**config.mk**
```make
export PLATFORM = ihp-sg13g2
export DESIGN_NAME = pipe_hazard_ctrl
export DESIGN_NICKNAME = d
export VERILOG_FILES = /design/src/rtl/pipe_hazard_ctrl.sv
export SDC_FILE = /design/constraint.sdc
export NUM_CORES = 1
export LEC_CHECK = 0
export ABC_CLOCK_PERIOD_IN_PS = 1900
export BUFFER_PORTS_ARGS = -buffer_cell sg13g2_buf_4
export CAP_MARGIN = 40
export CORE_MARGIN = 25
export CORE_UTILIZATION = 56
export CTS_CLUSTER_SIZE = 6
export DETAILED_ROUTE_END_ITERATION = 8
export HOLD_SLACK_MARGIN = 0.06
export PLACE_DENSITY = 0.82
export SLEW_MARGIN = 20
export SYNTH_ARGS = -nofsm -noshare
export SYNTH_HDL_FRONTEND = slang
export SYNTH_HIERARCHICAL = 1
export SYNTH_SLANG_ARGS = --single-unit
export TNS_END_PERCENT = 5
```
**constraint.sdc**
```tcl
create_clock -name clk -period 1.9 [get_ports clk]
set_input_delay 0.095 -clock clk [delete_from_list [all_inputs] [get_ports clk]]
set_output_delay 0.095 -clock clk [all_outputs]
set_load 0.01 [all_outputs]
```
**src/rtl/pipe_hazard_ctrl.sv**
```systemverilog
// Issue/stall/flush controller: per-register pending-write scoreboard plus a
// RUN/FLUSH/HOLD sequencer that gates the IF/ID and ID/EX register enables.

module pipe_hazard_pend (
   input  logic       clk,
   input  logic       rst,
   input  logic       inc,
   input  logic       dec,
   output logic [1:0] cnt,
   output logic       uflow
);
   // A writeback with nothing outstanding is flagged but leaves the count at 0.
   assign uflow = dec && !inc && (cnt == 2'd0);

   always_ff @(posedge clk or posedge rst) begin
      if (rst)
         cnt <= 2'd0;
      else if (inc && !dec)
         cnt <= cnt + 2'd1;
      else if (dec && !inc && cnt != 2'd0)
         cnt <= cnt - 2'd1;
   end
endmodule

module pipe_hazard_ctrl #(
   parameter int NUM_REGS    = 4,
   parameter int REG_AW      = 2,
   parameter int FLUSH_DEPTH = 2,
   parameter int MAX_PEND    = 3
) (
   input  logic              clk,
   input  logic              rst,
   input  logic              id_valid,
   input  logic [REG_AW-1:0] id_rs1,
   input  logic [REG_AW-1:0] id_rs2,
   input  logic              id_rs1_used,
   input  logic              id_rs2_used,
   input  logic [REG_AW-1:0] id_rd,
   input  logic              id_rd_wr,
   input  logic              ex_busy,
   input  logic              br_taken,
   input  logic              wb_wr,
   input  logic [REG_AW-1:0] wb_rd,
   output logic              issue,
   output logic              stall_if,
   output logic              flush_id,
   output logic [1:0]        state,
   output logic [15:0]       stall_cnt,
   output logic              sb_err
);
   typedef enum logic [1:0] {RUN = 2'd0, FLUSH = 2'd1, HOLD = 2'd2} st_t;

   st_t                        st;
   logic [2:0]                 fcnt;
   logic [NUM_REGS-1:0][1:0]   pend;
   logic [NUM_REGS-1:0]        inc, dec, uflow;
   logic                       raw, sat;

   // Counters are read before this cycle's writeback: no same-cycle bypass.
   assign raw = (id_rs1_used && pend[id_rs1] != 2'd0) ||
                (id_rs2_used && pend[id_rs2] != 2'd0);
   assign sat = id_rd_wr && (pend[id_rd] == 2'(MAX_PEND));

   assign issue    = !rst && id_valid && (st == RUN) && !ex_busy && !br_taken && !raw && !sat;
   assign stall_if = !rst && id_valid && !issue && (st != FLUSH);
   assign state    = st;

   genvar gi;
   generate
      for (gi = 0; gi < NUM_REGS; gi++) begin : g_reg
         assign inc[gi] = issue && id_rd_wr && (id_rd == REG_AW'(gi));
         assign dec[gi] = wb_wr && (wb_rd == REG_AW'(gi));
         pipe_hazard_pend u_pend (
            .clk   (clk),
            .rst   (rst),
            .inc   (inc[gi]),
            .dec   (dec[gi]),
            .cnt   (pend[gi]),
            .uflow (uflow[gi])
         );
      end
   endgenerate

   // A taken branch wins from any state and restarts the flush window.
   always_ff @(posedge clk or posedge rst) begin
      if (rst) begin
         st       <= RUN;
         fcnt     <= 3'd0;
         flush_id <= 1'b0;
      end else if (br_taken) begin
         st       <= FLUSH;
         fcnt     <= 3'(FLUSH_DEPTH);
         flush_id <= 1'b1;
      end else begin
         case (st)
            RUN:  if (ex_busy) st <= HOLD;
            FLUSH: begin
               if (fcnt <= 3'd1) begin
                  st       <= ex_busy ? HOLD : RUN;
                  fcnt     <= 3'd0;
                  flush_id <= 1'b0;
               end else begin
                  fcnt <= fcnt - 3'd1;
               end
            end
            HOLD: if (!ex_busy) st <= RUN;
            default: st <= RUN;
         endcase
      end
   end

   always_ff @(posedge clk or posedge rst) begin
      if (rst) begin
         stall_cnt <= 16'd0;
         sb_err    <= 1'b0;
      end else begin
         if (stall_if && stall_cnt != 16'hFFFF)
            stall_cnt <= stall_cnt + 16'd1;
         if (|uflow)
            sb_err <= 1'b1;
      end
   end
endmodule

```
**ihp-sg13g2_excerpts/config.mk**
```make
# From ihp-sg13g2/config.mk (excerpt)
# The design's config.mk overrides what is set with ?=.
export DONT_USE_CELLS += \
sg13g2_lgcp_1 \
sg13g2_sighold \
sg13g2_slgcp_1 \
sg13g2_dfrbp_2
export IO_PLACER_V ?= Metal2
export IO_PLACER_H ?= Metal3
export MIN_ROUTING_LAYER    ?= Metal2
export MAX_ROUTING_LAYER    ?= Metal5
```
**ihp-sg13g2_excerpts/tech.lef**
```lef
# From ihp-sg13g2/lef/sg13g2_tech.lef (excerpt)
LAYER Metal1
  TYPE ROUTING ;
  DIRECTION HORIZONTAL ;
  PITCH 0.42 ;
  WIDTH 0.16 ;
END Metal1
LAYER Metal2
  TYPE ROUTING ;
  DIRECTION VERTICAL ;
  PITCH 0.48 ;
  WIDTH 0.20 ;
END Metal2
LAYER Metal3
  TYPE ROUTING ;
  DIRECTION HORIZONTAL ;
  PITCH 0.42 ;
  WIDTH 0.20 ;
END Metal3
LAYER Metal4
  TYPE ROUTING ;
  DIRECTION VERTICAL ;
  PITCH 0.48 ;
  WIDTH 0.20 ;
END Metal4
LAYER Metal5
  TYPE ROUTING ;
  DIRECTION HORIZONTAL ;
  PITCH 0.42 ;
  WIDTH 0.20 ;
END Metal5
# From ihp-sg13g2/lef/sg13g2_stdcell.lef (excerpt)
SITE CoreSite
  CLASS CORE ;
  SIZE 0.48 BY 3.78 ;
END CoreSite
```
**ihp-sg13g2_excerpts/setRC.tcl**
```tcl
# From ihp-sg13g2/setRC.tcl (excerpt)
# kohm/um and pF/um, for estimates until the routed wires are extracted.
set_layer_rc -layer Metal2 -resistance 2.53519E-03 -capacitance 1.69121E-04
set_layer_rc -layer Metal3 -resistance 1.54329E-03 -capacitance 1.82832E-04
set_layer_rc -layer Metal4 -resistance 6.31424E-04 -capacitance 1.66454E-04
set_layer_rc -layer Metal5 -resistance 6.84051E-04 -capacitance 8.57431E-05
set_wire_rc -signal -resistance 2.07259E-03 -capacitance 1.73072E-04
set_wire_rc -clock -resistance 2.48603E-03 -capacitance 1.44812E-04
```
**ihp-sg13g2_excerpts/cells.lib**
```liberty
/* Parts of the Liberty data used for synthesis and timing (excerpt, values as in the source). It
   holds, for a selection of cell families, the type with the most total area after synthesis (run
   1). Some cells of the worst setup path after layout (run 1) are included. Delay tables are given
   for some arcs of that path, cut to the rows and columns near its slews and loads. Other cells,
   attributes and tables are omitted. */
/* ihp-sg13g2/lib/sg13g2_stdcell_typ_1p20V_25C.lib */
library (sg13g2_stdcell_typ_1p20V_25C) {
  delay_model : table_lookup;
  capacitive_load_unit (1,pf);
  leakage_power_unit : "1pW";
  time_unit : "1ns";
  voltage_unit : "1V";
  nom_temperature : 25;
  nom_voltage : 1.2;
  operating_conditions (sg13g2_stdcell_typ_1p20V_25C) {
    process : 1;
    temperature : 25;
    voltage : 1.2;
  }
  lu_table_template (TIMING_DELAY_7x7ds1) {
    variable_1 : input_net_transition;
    variable_2 : total_output_net_capacitance;
  }
  cell (sg13g2_dfrbpq_1) {
    area : 48.9888;
    cell_leakage_power : 510.516;
    pin (Q) {
      direction : "output";
      function : "IQ";
    }
    pin (CLK) {
      direction : "input";
      capacitance : 0.00276968;
      rise_capacitance : 0.00296935;
      fall_capacitance : 0.00253673;
    }
    pin (D) {
      direction : "input";
      capacitance : 0.00141962;
      rise_capacitance : 0.00140953;
      fall_capacitance : 0.00142972;
    }
    pin (RESET_B) {
      direction : "input";
      capacitance : 0.00508666;
      rise_capacitance : 0.00509659;
      fall_capacitance : 0.00507838;
    }
    ff (IQ,IQN) {
      clear : "RESET_B'";
      clocked_on : "CLK";
      next_state : "D";
    }
  }
  cell (sg13g2_dlygate4sd3_1) {
    area : 16.3296;
    pin (X) {
      direction : "output";
      function : "A";
      timing () {
        related_pin : "A";
        timing_sense : positive_unate;
        timing_type : combinational;
        cell_fall (TIMING_DELAY_7x7ds1) {
          index_1 ("0.0186, 0.0966");
          index_2 ("0.001, 0.0234");
          values ( \
            "0.35893, 0.437052", \
            "0.402075, 0.480173" \
          );
        }
      }
    }
    pin (A) {
      direction : "input";
      capacitance : 0.00150175;
      rise_capacitance : 0.00148316;
      fall_capacitance : 0.00152035;
    }
  }
  cell (sg13g2_nand2_1) {
    area : 7.2576;
    pin (Y) {
      direction : "output";
      function : "!(A*B)";
      timing () {
        related_pin : "B";
        timing_sense : negative_unate;
        timing_type : combinational;
        cell_fall (TIMING_DELAY_7x7ds1) {
          index_1 ("0.0186, 0.0966, 0.174, 0.3294, 0.6408");
          index_2 ("0.001, 0.0234");
          values ( \
            "0.0350609, 0.128175", \
            "0.0596944, 0.16506", \
            "0.0739712, 0.196359", \
            "0.0923331, 0.247586", \
            "0.116725, 0.327295" \
          );
        }
      }
    }
    pin (A) {
      direction : "input";
      capacitance : 0.00288593;
      rise_capacitance : 0.00292764;
      fall_capacitance : 0.00284422;
    }
    pin (B) {
      direction : "input";
      capacitance : 0.00297812;
      rise_capacitance : 0.00309603;
      fall_capacitance : 0.0028602;
    }
  }
  cell (sg13g2_nor3_1) {
    area : 9.072;
    cell_leakage_power : 95.0841;
    pin (Y) {
      direction : "output";
      function : "!(A+B+C)";
      timing () {
        related_pin : "C";
        timing_sense : negative_unate;
        timing_type : combinational;
        cell_fall (TIMING_DELAY_7x7ds1) {
          index_1 ("0.0186, 0.0966");
          index_2 ("0.001, 0.0234");
          values ( \
            "0.0238641, 0.073307", \
            "0.0474234, 0.119443" \
          );
        }
      }
    }
    pin (A) {
      direction : "input";
      capacitance : 0.00301098;
      rise_capacitance : 0.00297013;
      fall_capacitance : 0.00305182;
    }
    pin (B) {
      direction : "input";
      capacitance : 0.00302226;
      rise_capacitance : 0.00301265;
      fall_capacitance : 0.00303188;
    }
    pin (C) {
      direction : "input";
      capacitance : 0.00289876;
      rise_capacitance : 0.00297618;
      fall_capacitance : 0.00282134;
    }
  }
  cell (sg13g2_nor3_2) {
    area : 16.3296;
    pin (Y) {
      direction : "output";
      function : "!(A+B+C)";
      timing () {
        related_pin : "C";
        timing_sense : negative_unate;
        timing_type : combinational;
        cell_rise (TIMING_DELAY_7x7ds1) {
          index_1 ("0.0966, 0.174");
          index_2 ("0.001, 0.0468");
          values ( \
            "0.0695274, 0.282839", \
            "0.0837911, 0.313448" \
          );
        }
      }
    }
    pin (A) {
      direction : "input";
      capacitance : 0.00575969;
      rise_capacitance : 0.00569391;
      fall_capacitance : 0.00582547;
    }
    pin (B) {
      direction : "input";
      capacitance : 0.0057518;
      rise_capacitance : 0.00575015;
      fall_capacitance : 0.00575344;
    }
    pin (C) {
      direction : "input";
      capacitance : 0.00557185;
      rise_capacitance : 0.00574315;
      fall_capacitance : 0.00540054;
    }
  }
  cell (sg13g2_nor4_1) {
    area : 10.8864;
    pin (Y) {
      direction : "output";
      function : "!(A+B+C+D)";
      timing () {
        related_pin : "B";
        timing_sense : negative_unate;
        timing_type : combinational;
        cell_rise (TIMING_DELAY_7x7ds1) {
          index_1 ("0.0186, 0.0966, 0.174");
          index_2 ("0.001, 0.0234");
          values ( \
            "0.110973, 0.377816", \
            "0.136035, 0.404107", \
            "0.152795, 0.425111" \
          );
        }
      }
    }
    pin (A) {
      direction : "input";
      capacitance : 0.00298675;
      rise_capacitance : 0.0029524;
      fall_capacitance : 0.00302109;
    }
    pin (B) {
      direction : "input";
      capacitance : 0.003003;
      rise_capacitance : 0.00299387;
      fall_capacitance : 0.00301212;
    }
    pin (C) {
      direction : "input";
      capacitance : 0.00297233;
      rise_capacitance : 0.00298617;
      fall_capacitance : 0.00295848;
    }
    pin (D) {
      direction : "input";
      capacitance : 0.00283259;
      rise_capacitance : 0.00292446;
      fall_capacitance : 0.00274073;
    }
  }
  cell (sg13g2_xor2_1) {
    area : 14.5152;
    cell_leakage_power : 184.817;
    pin (X) {
      direction : "output";
      function : "(A^B)";
    }
    pin (A) {
      direction : "input";
      capacitance : 0.00574527;
      rise_capacitance : 0.00581365;
      fall_capacitance : 0.00567688;
    }
    pin (B) {
      direction : "input";
      capacitance : 0.00513561;
      rise_capacitance : 0.00521677;
      fall_capacitance : 0.00505445;
    }
  }
}
```
### The excerpt's cells in the synthesized netlist (run 1)

Instances and area
* dfrbpq_1: number 31, total area 1518.7 µm²
* xor2_1: number 15, total area 217.7 µm²
* nor3_1: number 15, total area 136.1 µm²
* nor3_2: number 7, total area 114.3 µm²
* nand2_1: number 13, total area 94.3 µm²
* nor4_1: number 7, total area 76.2 µm²
* other types (25): number 107, total area 1182.8 µm²
* all cells: number 195, total area 3340.2 µm²

### Slew, load and delay along the final worst setup path (run 1)

With extracted wires. A load is pins plus wire; the timer also models wire resistance, so a delay can differ from the table's value at that load.

* kind: input to register
* input arrival: 0.0950 ns

Arc by arc
* dlygate4sd3_1: pins A -> X, edges fall -> fall, wire delay to the input 0.0000 ns, input slew 0.0001 ns, load 0.0044 pF, cell delay 0.3605 ns
* buf_4: pins A -> X, edges fall -> fall, wire delay to the input 0.0000 ns, input slew 0.0407 ns, load 0.0209 pF, cell delay 0.0868 ns
* nor4_1: pins B -> Y, edges fall -> rise, wire delay to the input 0.0002 ns, input slew 0.0305 ns, load 0.0054 pF, cell delay 0.1669 ns
* nand2_1: pins B -> Y, edges rise -> fall, wire delay to the input 0.0000 ns, input slew 0.1496 ns, load 0.0161 pF, cell delay 0.1481 ns
* nor4_2: pins A -> Y, edges fall -> rise, wire delay to the input 0.0002 ns, input slew 0.1146 ns, load 0.0135 pF, cell delay 0.2158 ns
* nand2_1: pins B -> Y, edges rise -> fall, wire delay to the input 0.0001 ns, input slew 0.1759 ns, load 0.0165 pF, cell delay 0.1588 ns
* nor3_2: pins C -> Y, edges fall -> rise, wire delay to the input 0.0003 ns, input slew 0.1211 ns, load 0.0202 pF, cell delay 0.1656 ns
* nand2b_1: pins A_N -> Y, edges rise -> rise, wire delay to the input 0.0002 ns, input slew 0.1655 ns, load 0.0075 pF, cell delay 0.1234 ns
* nor3_1: pins C -> Y, edges rise -> fall, wire delay to the input 0.0000 ns, input slew 0.0552 ns, load 0.0087 pF, cell delay 0.0554 ns
* nor4_1: pins B -> Y, edges fall -> rise, wire delay to the input 0.0001 ns, input slew 0.0608 ns, load 0.0054 pF, cell delay 0.1767 ns
* nand2b_1: pins B -> Y, edges rise -> fall, wire delay to the input 0.0001 ns, input slew 0.1494 ns, load 0.0018 pF, cell delay 0.0751 ns

* arrival time: 1.8294 ns
* required time: 2.0020 ns
* path slack: 0.1726 ns

==> results of run 1 <==
final cells by class:
cell class / instances / area share
repair buffers: 47 / 0.157
clock buffers: 9 / 0.0322
flip-flops and latches: 31 / 0.375
clock inverters: 1 / 0.00134
inverters: 15 / 0.0215
multi-input cells: 145 / 0.413
registers in the layout, summed over array words and instances, names as in the netlist:
register      cells
flush_id          1
g.u_pend/cnt      8
fcnt              3
sb_err            1
state             2
stall_cnt        16
repair_timing:
action / CTS / global route
resized for setup: 0 / 3
hold buffers: 2 / 0
hold endpoints to repair: 4 / 0
setup endpoints to repair: 0 / 1
logic make-up after synthesis:
kind of cell,Yosys count,synth area share
and+or+nand+nor,105,0.331
buffers and inverters,19,0.0516
muxes,4,0.0277
AOI/OAI and AO/OA,18,0.0564
DFF,31,0.455
xor gates and xnor gates,18,0.0782
worst max path at each step:
| stage | startpoint | to | slack, ns | cells after the start |
|---|---|---|---|---|
| after floorplan | g_reg[2].u_pend/cnt[1]$_DFFE_PP0P_ | sb_err$_DFFE_PP0P_ | 0.31 | 10 |
| after global routing | br_taken | sb_err$_DFFE_PP0P_ | 0.05 | 11 |
| after global placement | state[0]$_DFFE_PP0P_ | sb_err$_DFFE_PP0P_ | 0.25 | 9 |
| final | br_taken | sb_err$_DFFE_PP0P_ | 0.17 | 11 |
| after CTS | br_taken | sb_err$_DFFE_PP0P_ | 0.11 | 11 |
| after detailed placement | state[0]$_DFFE_PP0P_ | sb_err$_DFFE_PP0P_ | 0.22 | 9 |
synthesized netlist by cell type:
cell      count
nor4_1        7
mux4_1        1
nor4_2        5
nor2_1       15
nand2_1      13
nor2b_2       4
or4_1         1
and4_1        2
xnor2_1       3
nor2_2        4
a21o_1        2
nor2b_1       2
xor2_1       15
nand4_1       2
inv_1        14
nand3_1       5
a21oi_1       6
buf_8         3
a22oi_1       4
dfrbpq_1     31
nor3_2        7
o21ai_1       4
nand2b_1     11
nand3b_1      4
mux2_1        3
inv_4         1
nor3_1       15
buf_4         1
and3_1        6
or2_1         2
a221oi_1      2
power groups by stage:
stage / registers [mW] / logic [mW] / clock network, mW
after floorplan: 1.01 / 0.0960 / 0
after global placement: 1.01 / 0.202 / 0
after detailed placement: 1.01 / 0.204 / 0
after CTS: 1.00 / 0.209 / 0.333
after global routing: 1.01 / 0.228 / 0.363
final: 1.00 / 0.206 / 0.324
stage by stage:
step                      area [µm²]  hold WS (ns)  cells
after floorplan                 3340         0.151    195
after global placement          3860         0.246    236
after detailed placement        3860         0.250    236
after CTS                       4030         0.117    248
after global routing            4050         0.109    248
final                           4050         0.120    248
layout by cell type (no fill, tap or decap):
cell            n
a21o_1          2
a21oi_1         6
a221oi_1        2
a22oi_1         4
and3_1          6
and4_1          2
buf_1           6
buf_2           1
buf_4          47
dfrbpq_1       31
dlygate4sd3_1   2
inv_1          15
inv_4           1
mux2_1          3
mux4_1          1
nand2_1        13
nand2b_1       11
nand3_1         5
nand3b_1        4
nand4_1         2
nor2_1         15
nor2_2          4
nor2b_1         2
nor2b_2         4
nor3_1         13
nor3_2          9
nor4_1          6
nor4_2          6
o21ai_1         4
or2_1           2
or4_1           1
xnor2_1         3
xor2_1         15
layer usage:
layer	track usage	up-vias
Metal1	-	815
Metal2	0.131	678
Metal5	0	-
Metal3	0.0933	11
Metal4	0	0
worst register-to-register path, stage delays in order, from the launching register on:
cell      delay [ns]
dfrbpq_1        0.21
nor4_1          0.18
nand2_1         0.15
nor4_2          0.22
nand2_1         0.16
nor3_2          0.17
nand2b_1        0.12
nor3_1          0.06
nor4_1          0.18
nand2b_1        0.08
==> run_results.csv, run 1 <==
group,metric,value,unit
sta,worst_slack,0.173,ns
synthesis,syn-num-nets,212,
critical_path,path_delay_family,"simple AND/OR/NAND/NOR gates",
power_and_ir_drop,p_seq_frac,0.653,
floorplanning,core_area,0.00577,mm²
floorplanning,dieArea,0.0162,mm²
grt,track_usage,0.0550,
detailed_routing,drc,0,
detailed_routing,routed_wl,6070,µm
power_and_ir_drop,powerDensity,378,mW/mm²
detailed_routing,vias_per_cell,6.06,
synthesis,yosysSeqAreaShare,0.455,
grt,grt_overflow_total,0,
sta,fmax,0.579,GHz
sta,setup_tns,0,ns
run,maxCapViolations,0,
floorplanning,ios,39,
finish,register_area,0.00152,mm²
detailed_routing,wl_metal3,2810,µm
detailed_routing,drtAntennaViolNets,0,
power_and_ir_drop,p_sw_frac,0.189,
placement,portBuffers,38,
finish,final_util,0.703,
power_and_ir_drop,p_comb_frac,0.135,
critical_path,r2r_cells,9,
sta,hold_violations,0,
cts,path_clk_slew,0.04,ns
sta,finClkSkew,0.00703,ns
cts,clk_latency,0.22,ns
cts,numCtsBuffers,9,
sta,setup_viol,0,
power_and_ir_drop,clkPwrFrac,0.212,
detailed_routing,dr_wl_metal4,28,µm
finish,fillers,279,
synthesis,yosys-top-cells-area,"dfrbpq_1, xor2_1, nor3_1",
critical_path,cpMaxStageDelayCell,"dlygate4sd3_1",
power_and_ir_drop,peakVddDrop,2.55,mV
detailed_routing,wl_metal2,3230,µm
critical_path,crit_path_max_fanout,5,
cts,cts_root_buf,"buf_4",
critical_path,r2r_end,"sb_err$_DFFE_PP0P_",
critical_path,r2r-start,"state[0]$_DFFE_PP0P_",
power_and_ir_drop,p_int,1.24,mW
critical_path,cp.arrival,1.83,ns
floorplanning,tapCellCount,0,
detailed_routing,first_pass_iters,4,
grt,grt_max_degree,9,
power_and_ir_drop,finalPower,1.53,mW
sta,drv_fanout,0,
placement,place.gp.congestion,0.540,
synthesis,synthCells,195,
run_status,status,"completed",
power_and_ir_drop,power_switching,0.289,mW
synthesis,synth_top_area_frac,0.455,
cts,clock-sinks,31,
detailed_routing,first_iter_violations,69,
finish,fin_nets,266,
synthesis,avgSynthCellArea,17.1,µm²
critical_path,cp-end-kind,"register",
floorplanning,num_rows,20,
critical_path,crit_chain,"dlygate4sd3_1 > buf_4 > nor4_1 > nand2_1 > nor4_2 > nand2_1 > nor3_2 > nand2b_1 > nor3_1 > nor4_1 > nand2b_1",
detailed_routing,top_layer,"Metal4",
sta,rsz0062_at_grt,"false",
floorplanning,initial_core_util,0.579,
critical_path,r2r_slack,0.27,ns
sta,finalCritPeriodShare,0.909,
finish,multi_input_area,0.00167,mm²
finish,drive_gt1_frac,0.290,
finish,n_antenna_cell,0,
sta,maxSlewViolCount,0,
critical_path,critPathKind,"primary input to register",
grt,grt_pass1_wl,9580,µm
cts,cts_buffer_depth,2,
placement,pre_cts_ws,0.221,ns
hold_path,min_path_type,"primary input to asynchronous set/reset pin",
sta,tightestPinTransition,0.345,ns
power_and_ir_drop,p_leak,132,nW
grt,antenna_found_initial,0,
floorplanning,die_width,127,µm
synthesis,synth_area_leader_cell,"dfrbpq_1",
detailed_routing,routedWlPerCell,24.5,µm
grt,first_global_vias,1496,
critical_path,start_kind,"primary input",
sta,fin_crit,1.73,ns
synthesis,ys_warn_count,7,
detailed_routing,vias,1504,
sta,max_slew_margin,0.862,
critical_path,required,2.00,ns
critical_path,cp_num_buf_inv,2,
synthesis,yosys_register_bits,31,
synthesis,ys_types,31,
floorplanning,die-height,127,µm
synthesis,netlist_area,0.00334,mm²
cts,h-tree-depth,3,
placement,dp_hpwl,4750,µm
finish,syn_to_final_growth,21.3,%
cts,cts_tree,"built",
critical_path,critical_path.max_stage_delay,0.36,ns
cts,postCtsSetupRepairBufs,0,
(Power assumes the default switching activity.)
==> run 2: changes to the inputs <==
--- a/config.mk
+++ b/config.mk
@@ -9,11 +9,11 @@
 export BUFFER_PORTS_ARGS = -buffer_cell sg13g2_buf_4
 export CAP_MARGIN = 40
 export CORE_MARGIN = 25
-export CORE_UTILIZATION = 56
+export CORE_UTILIZATION = 50
 export CTS_CLUSTER_SIZE = 6
 export DETAILED_ROUTE_END_ITERATION = 8
 export HOLD_SLACK_MARGIN = 0.06
-export PLACE_DENSITY = 0.82
+export PLACE_DENSITY = 0.74
 export SLEW_MARGIN = 20
 export SYNTH_ARGS = -nofsm -noshare
 export SYNTH_HDL_FRONTEND = slang
==> run 2 against run 1 <==
  * Highest routed layer unchanged
  * Clock skew shrank 0.0020 ns
  * Die area grew 7.2%
  * First-iteration DRC count grew 5.8%
  * Combinational power is essentially flat
  * Critical endpoint unchanged
  * Power shrank 0.59%
==> run_results.csv, run 2 (synthesized netlist as in run 1, its figures left out) <==
group,metric,value,unit
sta,finalCritPeriodShare,0.930,
critical_path,start_kind,"primary input",
grt,grt_overflow_total,0,
critical_path,cp.arrival,1.86,ns
placement,pre_cts_ws,0.221,ns
floorplanning,initial_core_util,0.519,
detailed_routing,first_iter_violations,73,
finish,drive_gt1_frac,0.286,
power_and_ir_drop,clkPwrFrac,0.209,
sta,finClkSkew,0.00499,ns
detailed_routing,first_pass_iters,4,
power_and_ir_drop,powerDensity,376,mW/mm²
grt,first_global_vias,1519,
cts,cts_tree,"built",
detailed_routing,wl_metal3,2680,µm
cts,clock-sinks,31,
finish,syn_to_final_growth,21.0,%
critical_path,r2r-start,"g_reg[2].u_pend/cnt[1]$_DFFE_PP0P_",
detailed_routing,vias,1485,
critical_path,r2r_cells,10,
finish,final_cell_mix,"buf_4, dfrbpq_1, inv_1, nor2_1, xor2_1",
power_and_ir_drop,peakVddDrop,2.78,mV
sta,worst_slack,0.133,ns
floorplanning,tapCellCount,0,
run_status,status,"completed",
sta,fmax,0.566,GHz
floorplanning,die_width,132,µm
critical_path,cp-end-kind,"register",
power_and_ir_drop,p_sw_frac,0.184,
sta,maxSlewViolCount,0,
finish,fin_nets,266,
cts,numCtsBuffers,9,
cts,h-tree-depth,3,
cts,postCtsSetupRepairBufs,0,
detailed_routing,dr_wl_metal4,88,µm
run,maxCapViolations,0,
finish,top_register,"stall_cnt",
critical_path,crit_path_max_fanout,5,
detailed_routing,wl_metal2,3060,µm
power_and_ir_drop,finalPower,1.52,mW
sta,drv_fanout,0,
detailed_routing,routedWlPerCell,23.5,µm
detailed_routing,routed_wl,5830,µm
grt,track_usage,0.0487,
floorplanning,num_rows,21,
finish,n_antenna_cell,0,
cts,path_clk_slew,0.04,ns
floorplanning,die-height,132,µm
sta,tightestPinTransition,0.376,ns
power_and_ir_drop,p_seq_frac,0.658,
critical_path,r2r_end,"sb_err$_DFFE_PP0P_",
grt,antenna_found_initial,0,
finish,fillers,335,
floorplanning,core_area,0.00644,mm²
grt,grt_max_degree,9,
critical_path,r2r_slack,0.20,ns
power_and_ir_drop,p_leak,172,nW
power_and_ir_drop,power_switching,0.280,mW
sta,setup_tns,0,ns
critical_path,required,2.00,ns
cts,cts_buffer_depth,2,
detailed_routing,vias_per_cell,5.99,
critical_path,critPathKind,"primary input to register",
sta,fin_crit,1.77,ns
power_and_ir_drop,p_int,1.24,mW
finish,largest_reg_flops,16,
sta,holdWs,0.128,ns
placement,place.gp.congestion,0.532,
power_and_ir_drop,p_comb_frac,0.134,
floorplanning,ios,39,
sta,setup_viol,0,
cts,clk_latency,0.21,ns
finish,final_common_cell,"buf_4",
grt,grt_pass1_wl,9510,µm
floorplanning,dieArea,0.0174,mm²
placement,dp_hpwl,4700,µm
sta,max_slew_margin,0.850,
detailed_routing,drc,0,
finish,top_regs,"stall_cnt: 16 flops, g.u_pend/cnt: 8 flops, fcnt: 3 flops",
detailed_routing,drtAntennaViolNets,0,
cts,cts_root_buf,"buf_4",
placement,portBuffers,38,
sta,hold_violations,0,
hold_path,min_path_type,"primary input to asynchronous set/reset pin",
==> run 2: cell types whose count changed in the layout (fill, tap and decap cells not counted) <==
cell,before,now
nor4_2,6,5
nor4_1,6,7
==> run 2: final cells by class <==
type	count	area, µm²	share of cell area
multi-input combinational	145	1660	0.412
sequential	31	1520	0.376
timing repair buffer	47	637	0.158
clock buffer	9	131	0.0323
inverter	15	87.1	0.0215
clock inverter	1	5.44	0.00135
==> run 2: critical path, cell delays in order <==
cell and delay [ns]:
dlygate4sd3_1 0.36, buf_4 0.09, nor4_1 0.14, nand2_1 0.13, nor4_1 0.31, nand3_1 0.17
nor2_1 0.17, nand2b_1 0.12, nor3_1 0.05, nor4_1 0.16, nand2b_1 0.07
==> run 2: what timing repair did <==
action	CTS	global route
endpoints found under the hold margin	4	0
hold buffers	2	0
endpoints found under the setup margin	0	1
gates resized for setup	0	2
==> run 2: stage by stage <==
stage / instance area [µm²] / instances / utilization
2_1_floorplan: 3340 / 195 / -
3_3_place_gp: 3860 / 236 / 0.599
3_5_place_dp: 3860 / 236 / 0.599
4_1_cts: 4030 / 248 / 0.626
5_1_grt: 4040 / 248 / 0.628
6_report: 4040 / 248 / 0.628
==> run 2: power by group through the flow <==
stage          Sequential (mW)  Combinational, mW  Clock [mW]
6_report                  1.00              0.204       0.317
5_1_grt                   1.01              0.223       0.357
4_1_cts                   1.00              0.208       0.328
3_5_place_dp              1.01              0.203           0
3_3_place_gp              1.01              0.203           0
2_1_floorplan             1.01             0.0960           0
==> run 2: metal layers <==
metal	up-vias	GRT usage	part of all wire
Metal5	-	0	0
Metal4	0	0	0.015
Metal3	14	0.0799	0.46
Metal2	657	0.119	0.52
Metal1	814	-	-
==> run 2: worst max path at each step <==
| stage | endpoint | from | slack, ns |
|---|---|---|---|
| after CTS | sb_err$_DFFE_PP0P_ | br_taken | 0.15 |
| after global placement | sb_err$_DFFE_PP0P_ | g_reg[2].u_pend/cnt[1]$_DFFE_PP0P_ | 0.28 |
| after floorplan | sb_err$_DFFE_PP0P_ | g_reg[2].u_pend/cnt[1]$_DFFE_PP0P_ | 0.31 |
| final | sb_err$_DFFE_PP0P_ | br_taken | 0.13 |
| after detailed placement | sb_err$_DFFE_PP0P_ | g_reg[2].u_pend/cnt[1]$_DFFE_PP0P_ | 0.22 |
| after global routing | g_reg[2].u_pend/cnt[1]$_DFFE_PP0P_ | br_taken | -0.02 |
==> run 3: changes to the inputs <==
--- a/config.mk
+++ b/config.mk
@@ -6,7 +6,7 @@
 export NUM_CORES = 1
 export LEC_CHECK = 0
 export ABC_CLOCK_PERIOD_IN_PS = 1900
-export BUFFER_PORTS_ARGS = -buffer_cell sg13g2_buf_4
+export BUFFER_PORTS_ARGS = -buffer_cell sg13g2_buf_2
 export CAP_MARGIN = 40
 export CORE_MARGIN = 25
 export CORE_UTILIZATION = 50
==> run 3 against run 2 <==
  * Critical path depth is 3 lower
  * Combinational power is 14% lower
  * Non-clock buffer count did not move
  * Sequential power barely moved
  * Wire length is 0.38% higher
  * Sequential share of layout area increased by 2.0 points
  * Sequential cell count unchanged
  * Power shrank 1.4%
  * Clock-buffer cell count is the same
  * Cell area shrank 5.0%
  * Cell count is the same
  * Fmax grew 2.4%
==> run_results.csv, run 3 (synthesized netlist as in run 1, its figures left out) <==
group,metric,value,unit
finish,largest_reg_flops,16,
cts,clock-sinks,31,
placement,portBuffers,38,
sta,max_slew_margin,0.859,
sta,setup_tns,0,ns
cts,path_clk_slew,0.04,ns
sta,fin_crit,1.73,ns
cts,cts_tree,"built",
sta,drv_fanout,0,
sta,worst_slack,0.175,ns
sta,tightestPinTransition,0.354,ns
finish,top_register,"stall_cnt",
placement,dp_cells,236,
grt,first_global_vias,1485,
floorplanning,ios,39,
critical_path,crit_path_max_fanout,8,
grt,grt_pass1_wl,9290,µm
grt,track_usage,0.0488,
detailed_routing,vias_per_cell,5.98,
detailed_routing,vias,1483,
run_status,status,"completed",
cts,postCtsSetupRepairBufs,0,
sta,maxSlewViolCount,0,
finish,drive_gt1_frac,0.286,
critical_path,start_kind,"primary input",
critical_path,r2r_cells,10,
sta,fmax,0.580,GHz
sta,hold_violations,0,
power_and_ir_drop,p_comb_frac,0.117,
detailed_routing,drtAntennaViolNets,0,
grt,grt_overflow_total,0,
placement,pre_cts_ws,0.262,ns
finish,fin_nets,266,
finish,finalInstanceArea,0.00384,mm²
power_and_ir_drop,p_int,1.21,mW
run,maxCapViolations,0,
detailed_routing,routed_wl,5850,µm
detailed_routing,drc,0,
floorplanning,num_rows,21,
cts,cts_root_buf,"buf_4",
hold_path,min_path_type,"primary input to asynchronous set/reset pin",
power_and_ir_drop,powerDensity,391,mW/mm²
sta,rsz0062_at_grt,"false",
power_and_ir_drop,p_leak,181,nW
placement,dp_hpwl,4640,µm
power_and_ir_drop,power_switching,0.287,mW
floorplanning,dieArea,0.0174,mm²
critical_path,required,1.80,ns
finish,stdcell_count,248,
cts,cts_buffer_depth,2,
finish,top_regs,"stall_cnt: 16 flops, g.u_pend/cnt: 8 flops, fcnt: 3 flops",
sta,setup_viol,0,
floorplanning,tapCellCount,0,
floorplanning,initial_core_util,0.519,
power_and_ir_drop,finalPower,1.50,mW
floorplanning,die_width,132,µm
detailed_routing,first_iter_violations,114,
power_and_ir_drop,peakVddDrop,1.97,mV
placement,placed_area,0.00365,mm²
power_and_ir_drop,p_sw_frac,0.191,
cts,numCtsBuffers,9,
grt,antenna_found_initial,0,
detailed_routing,first_pass_iters,4,
critical_path,r2r-start,"g_reg[2].u_pend/cnt[1]$_DFFE_PP0P_",
sta,finClkSkew,0.00392,ns
placement,place.gp.congestion,0.539,
sta,finalCritPeriodShare,0.908,
cts,h-tree-depth,3,
finish,syn_to_final_growth,14.9,%
finish,final_cell_mix,"buf_2, dfrbpq_1, inv_1, nor2_1, xor2_1",
finish,n_antenna_cell,0,
critical_path,cp-end-kind,"output pin",
cts,clk_latency,0.22,ns
power_and_ir_drop,clkPwrFrac,0.219,
critical_path,critPathKind,"primary input to output pin",
grt,grt_max_degree,9,
critical_path,r2r_slack,0.29,ns
critical_path,cp.arrival,1.63,ns
floorplanning,core_area,0.00644,mm²
floorplanning,die-height,132,µm
critical_path,r2r_end,"sb_err$_DFFE_PP0P_",
finish,final_common_cell,"buf_2",
detailed_routing,routedWlPerCell,23.6,µm
power_and_ir_drop,p_seq_frac,0.664,
[run 3: changes by cell type in the layout (fill, tap and decap cells not counted)]
cell	before	now
nor4_2	5	6
buf_2	1	39
nor3_2	9	8
nor4_1	7	6
nor3_1	13	14
buf_4	47	9
[run 3: area by class of cell]
type	instances	area [µm²]
clock buffer	9	131
inverter	15	87.1
timing repair buffer	47	430
multi-input combinational	145	1670
sequential	31	1520
fill	342	2600
clock inverter	1	5.44
[run 3: critical path: stages]
cell and delay, ns:
dlygate4sd3_1 0.36, buf_2 0.10, nor4_1 0.16, nand2_1 0.14, nor4_2 0.33, buf_1 0.28
nor2_1 0.07, buf_2 0.09
[run 3: how the worst max path moves through the flow]
stage | depth (start not counted) | from | endpoint
after floorplan | 10 | g_reg[2].u_pend/cnt[1]$_DFFE_PP0P_ | sb_err$_DFFE_PP0P_
after global placement | 10 | g_reg[2].u_pend/cnt[1]$_DFFE_PP0P_ | sb_err$_DFFE_PP0P_
after detailed placement | 10 | g_reg[1].u_pend/cnt[0]$_DFFE_PP0P_ | sb_err$_DFFE_PP0P_
after CTS | 8 | br_taken | stall_if
after global routing | 8 | br_taken | stall_if
final | 8 | br_taken | stall_if
[run 3: power groups by stage]
| stage | clock network (mW) | logic (mW) | registers (mW) |
|---|---|---|---|
| after global routing | 0.365 | 0.196 | 1.00 |
| after detailed placement | 0 | 0.177 | 1.01 |
| after CTS | 0.340 | 0.180 | 0.997 |
| after global placement | 0 | 0.175 | 1.00 |
| after floorplan | 0 | 0.0960 | 1.01 |
| final | 0.328 | 0.176 | 0.997 |
[run 3: what timing repair did]
item                                    CTS  global route
endpoints found under the setup margin    0             1
hold buffers                              2             0
gates resized for setup                   0             2
hold endpoints to repair                  3             0
[run 3: per-layer routing]
metal	track usage	vias to the layer above	wire length, µm
Metal2	0.118	643	2920
Metal5	0	-	0
Metal1	-	814	-
Metal4	0	0	136
Metal3	0.0811	26	2800
[run 3: through the flow]
step	hold slack [ns]	util
2_1_floorplan	0.151	-
3_3_place_gp	0.255	0.567
3_5_place_dp	0.264	0.567
4_1_cts	0.146	0.593
5_1_grt	0.148	0.596
6_report	0.140	0.596
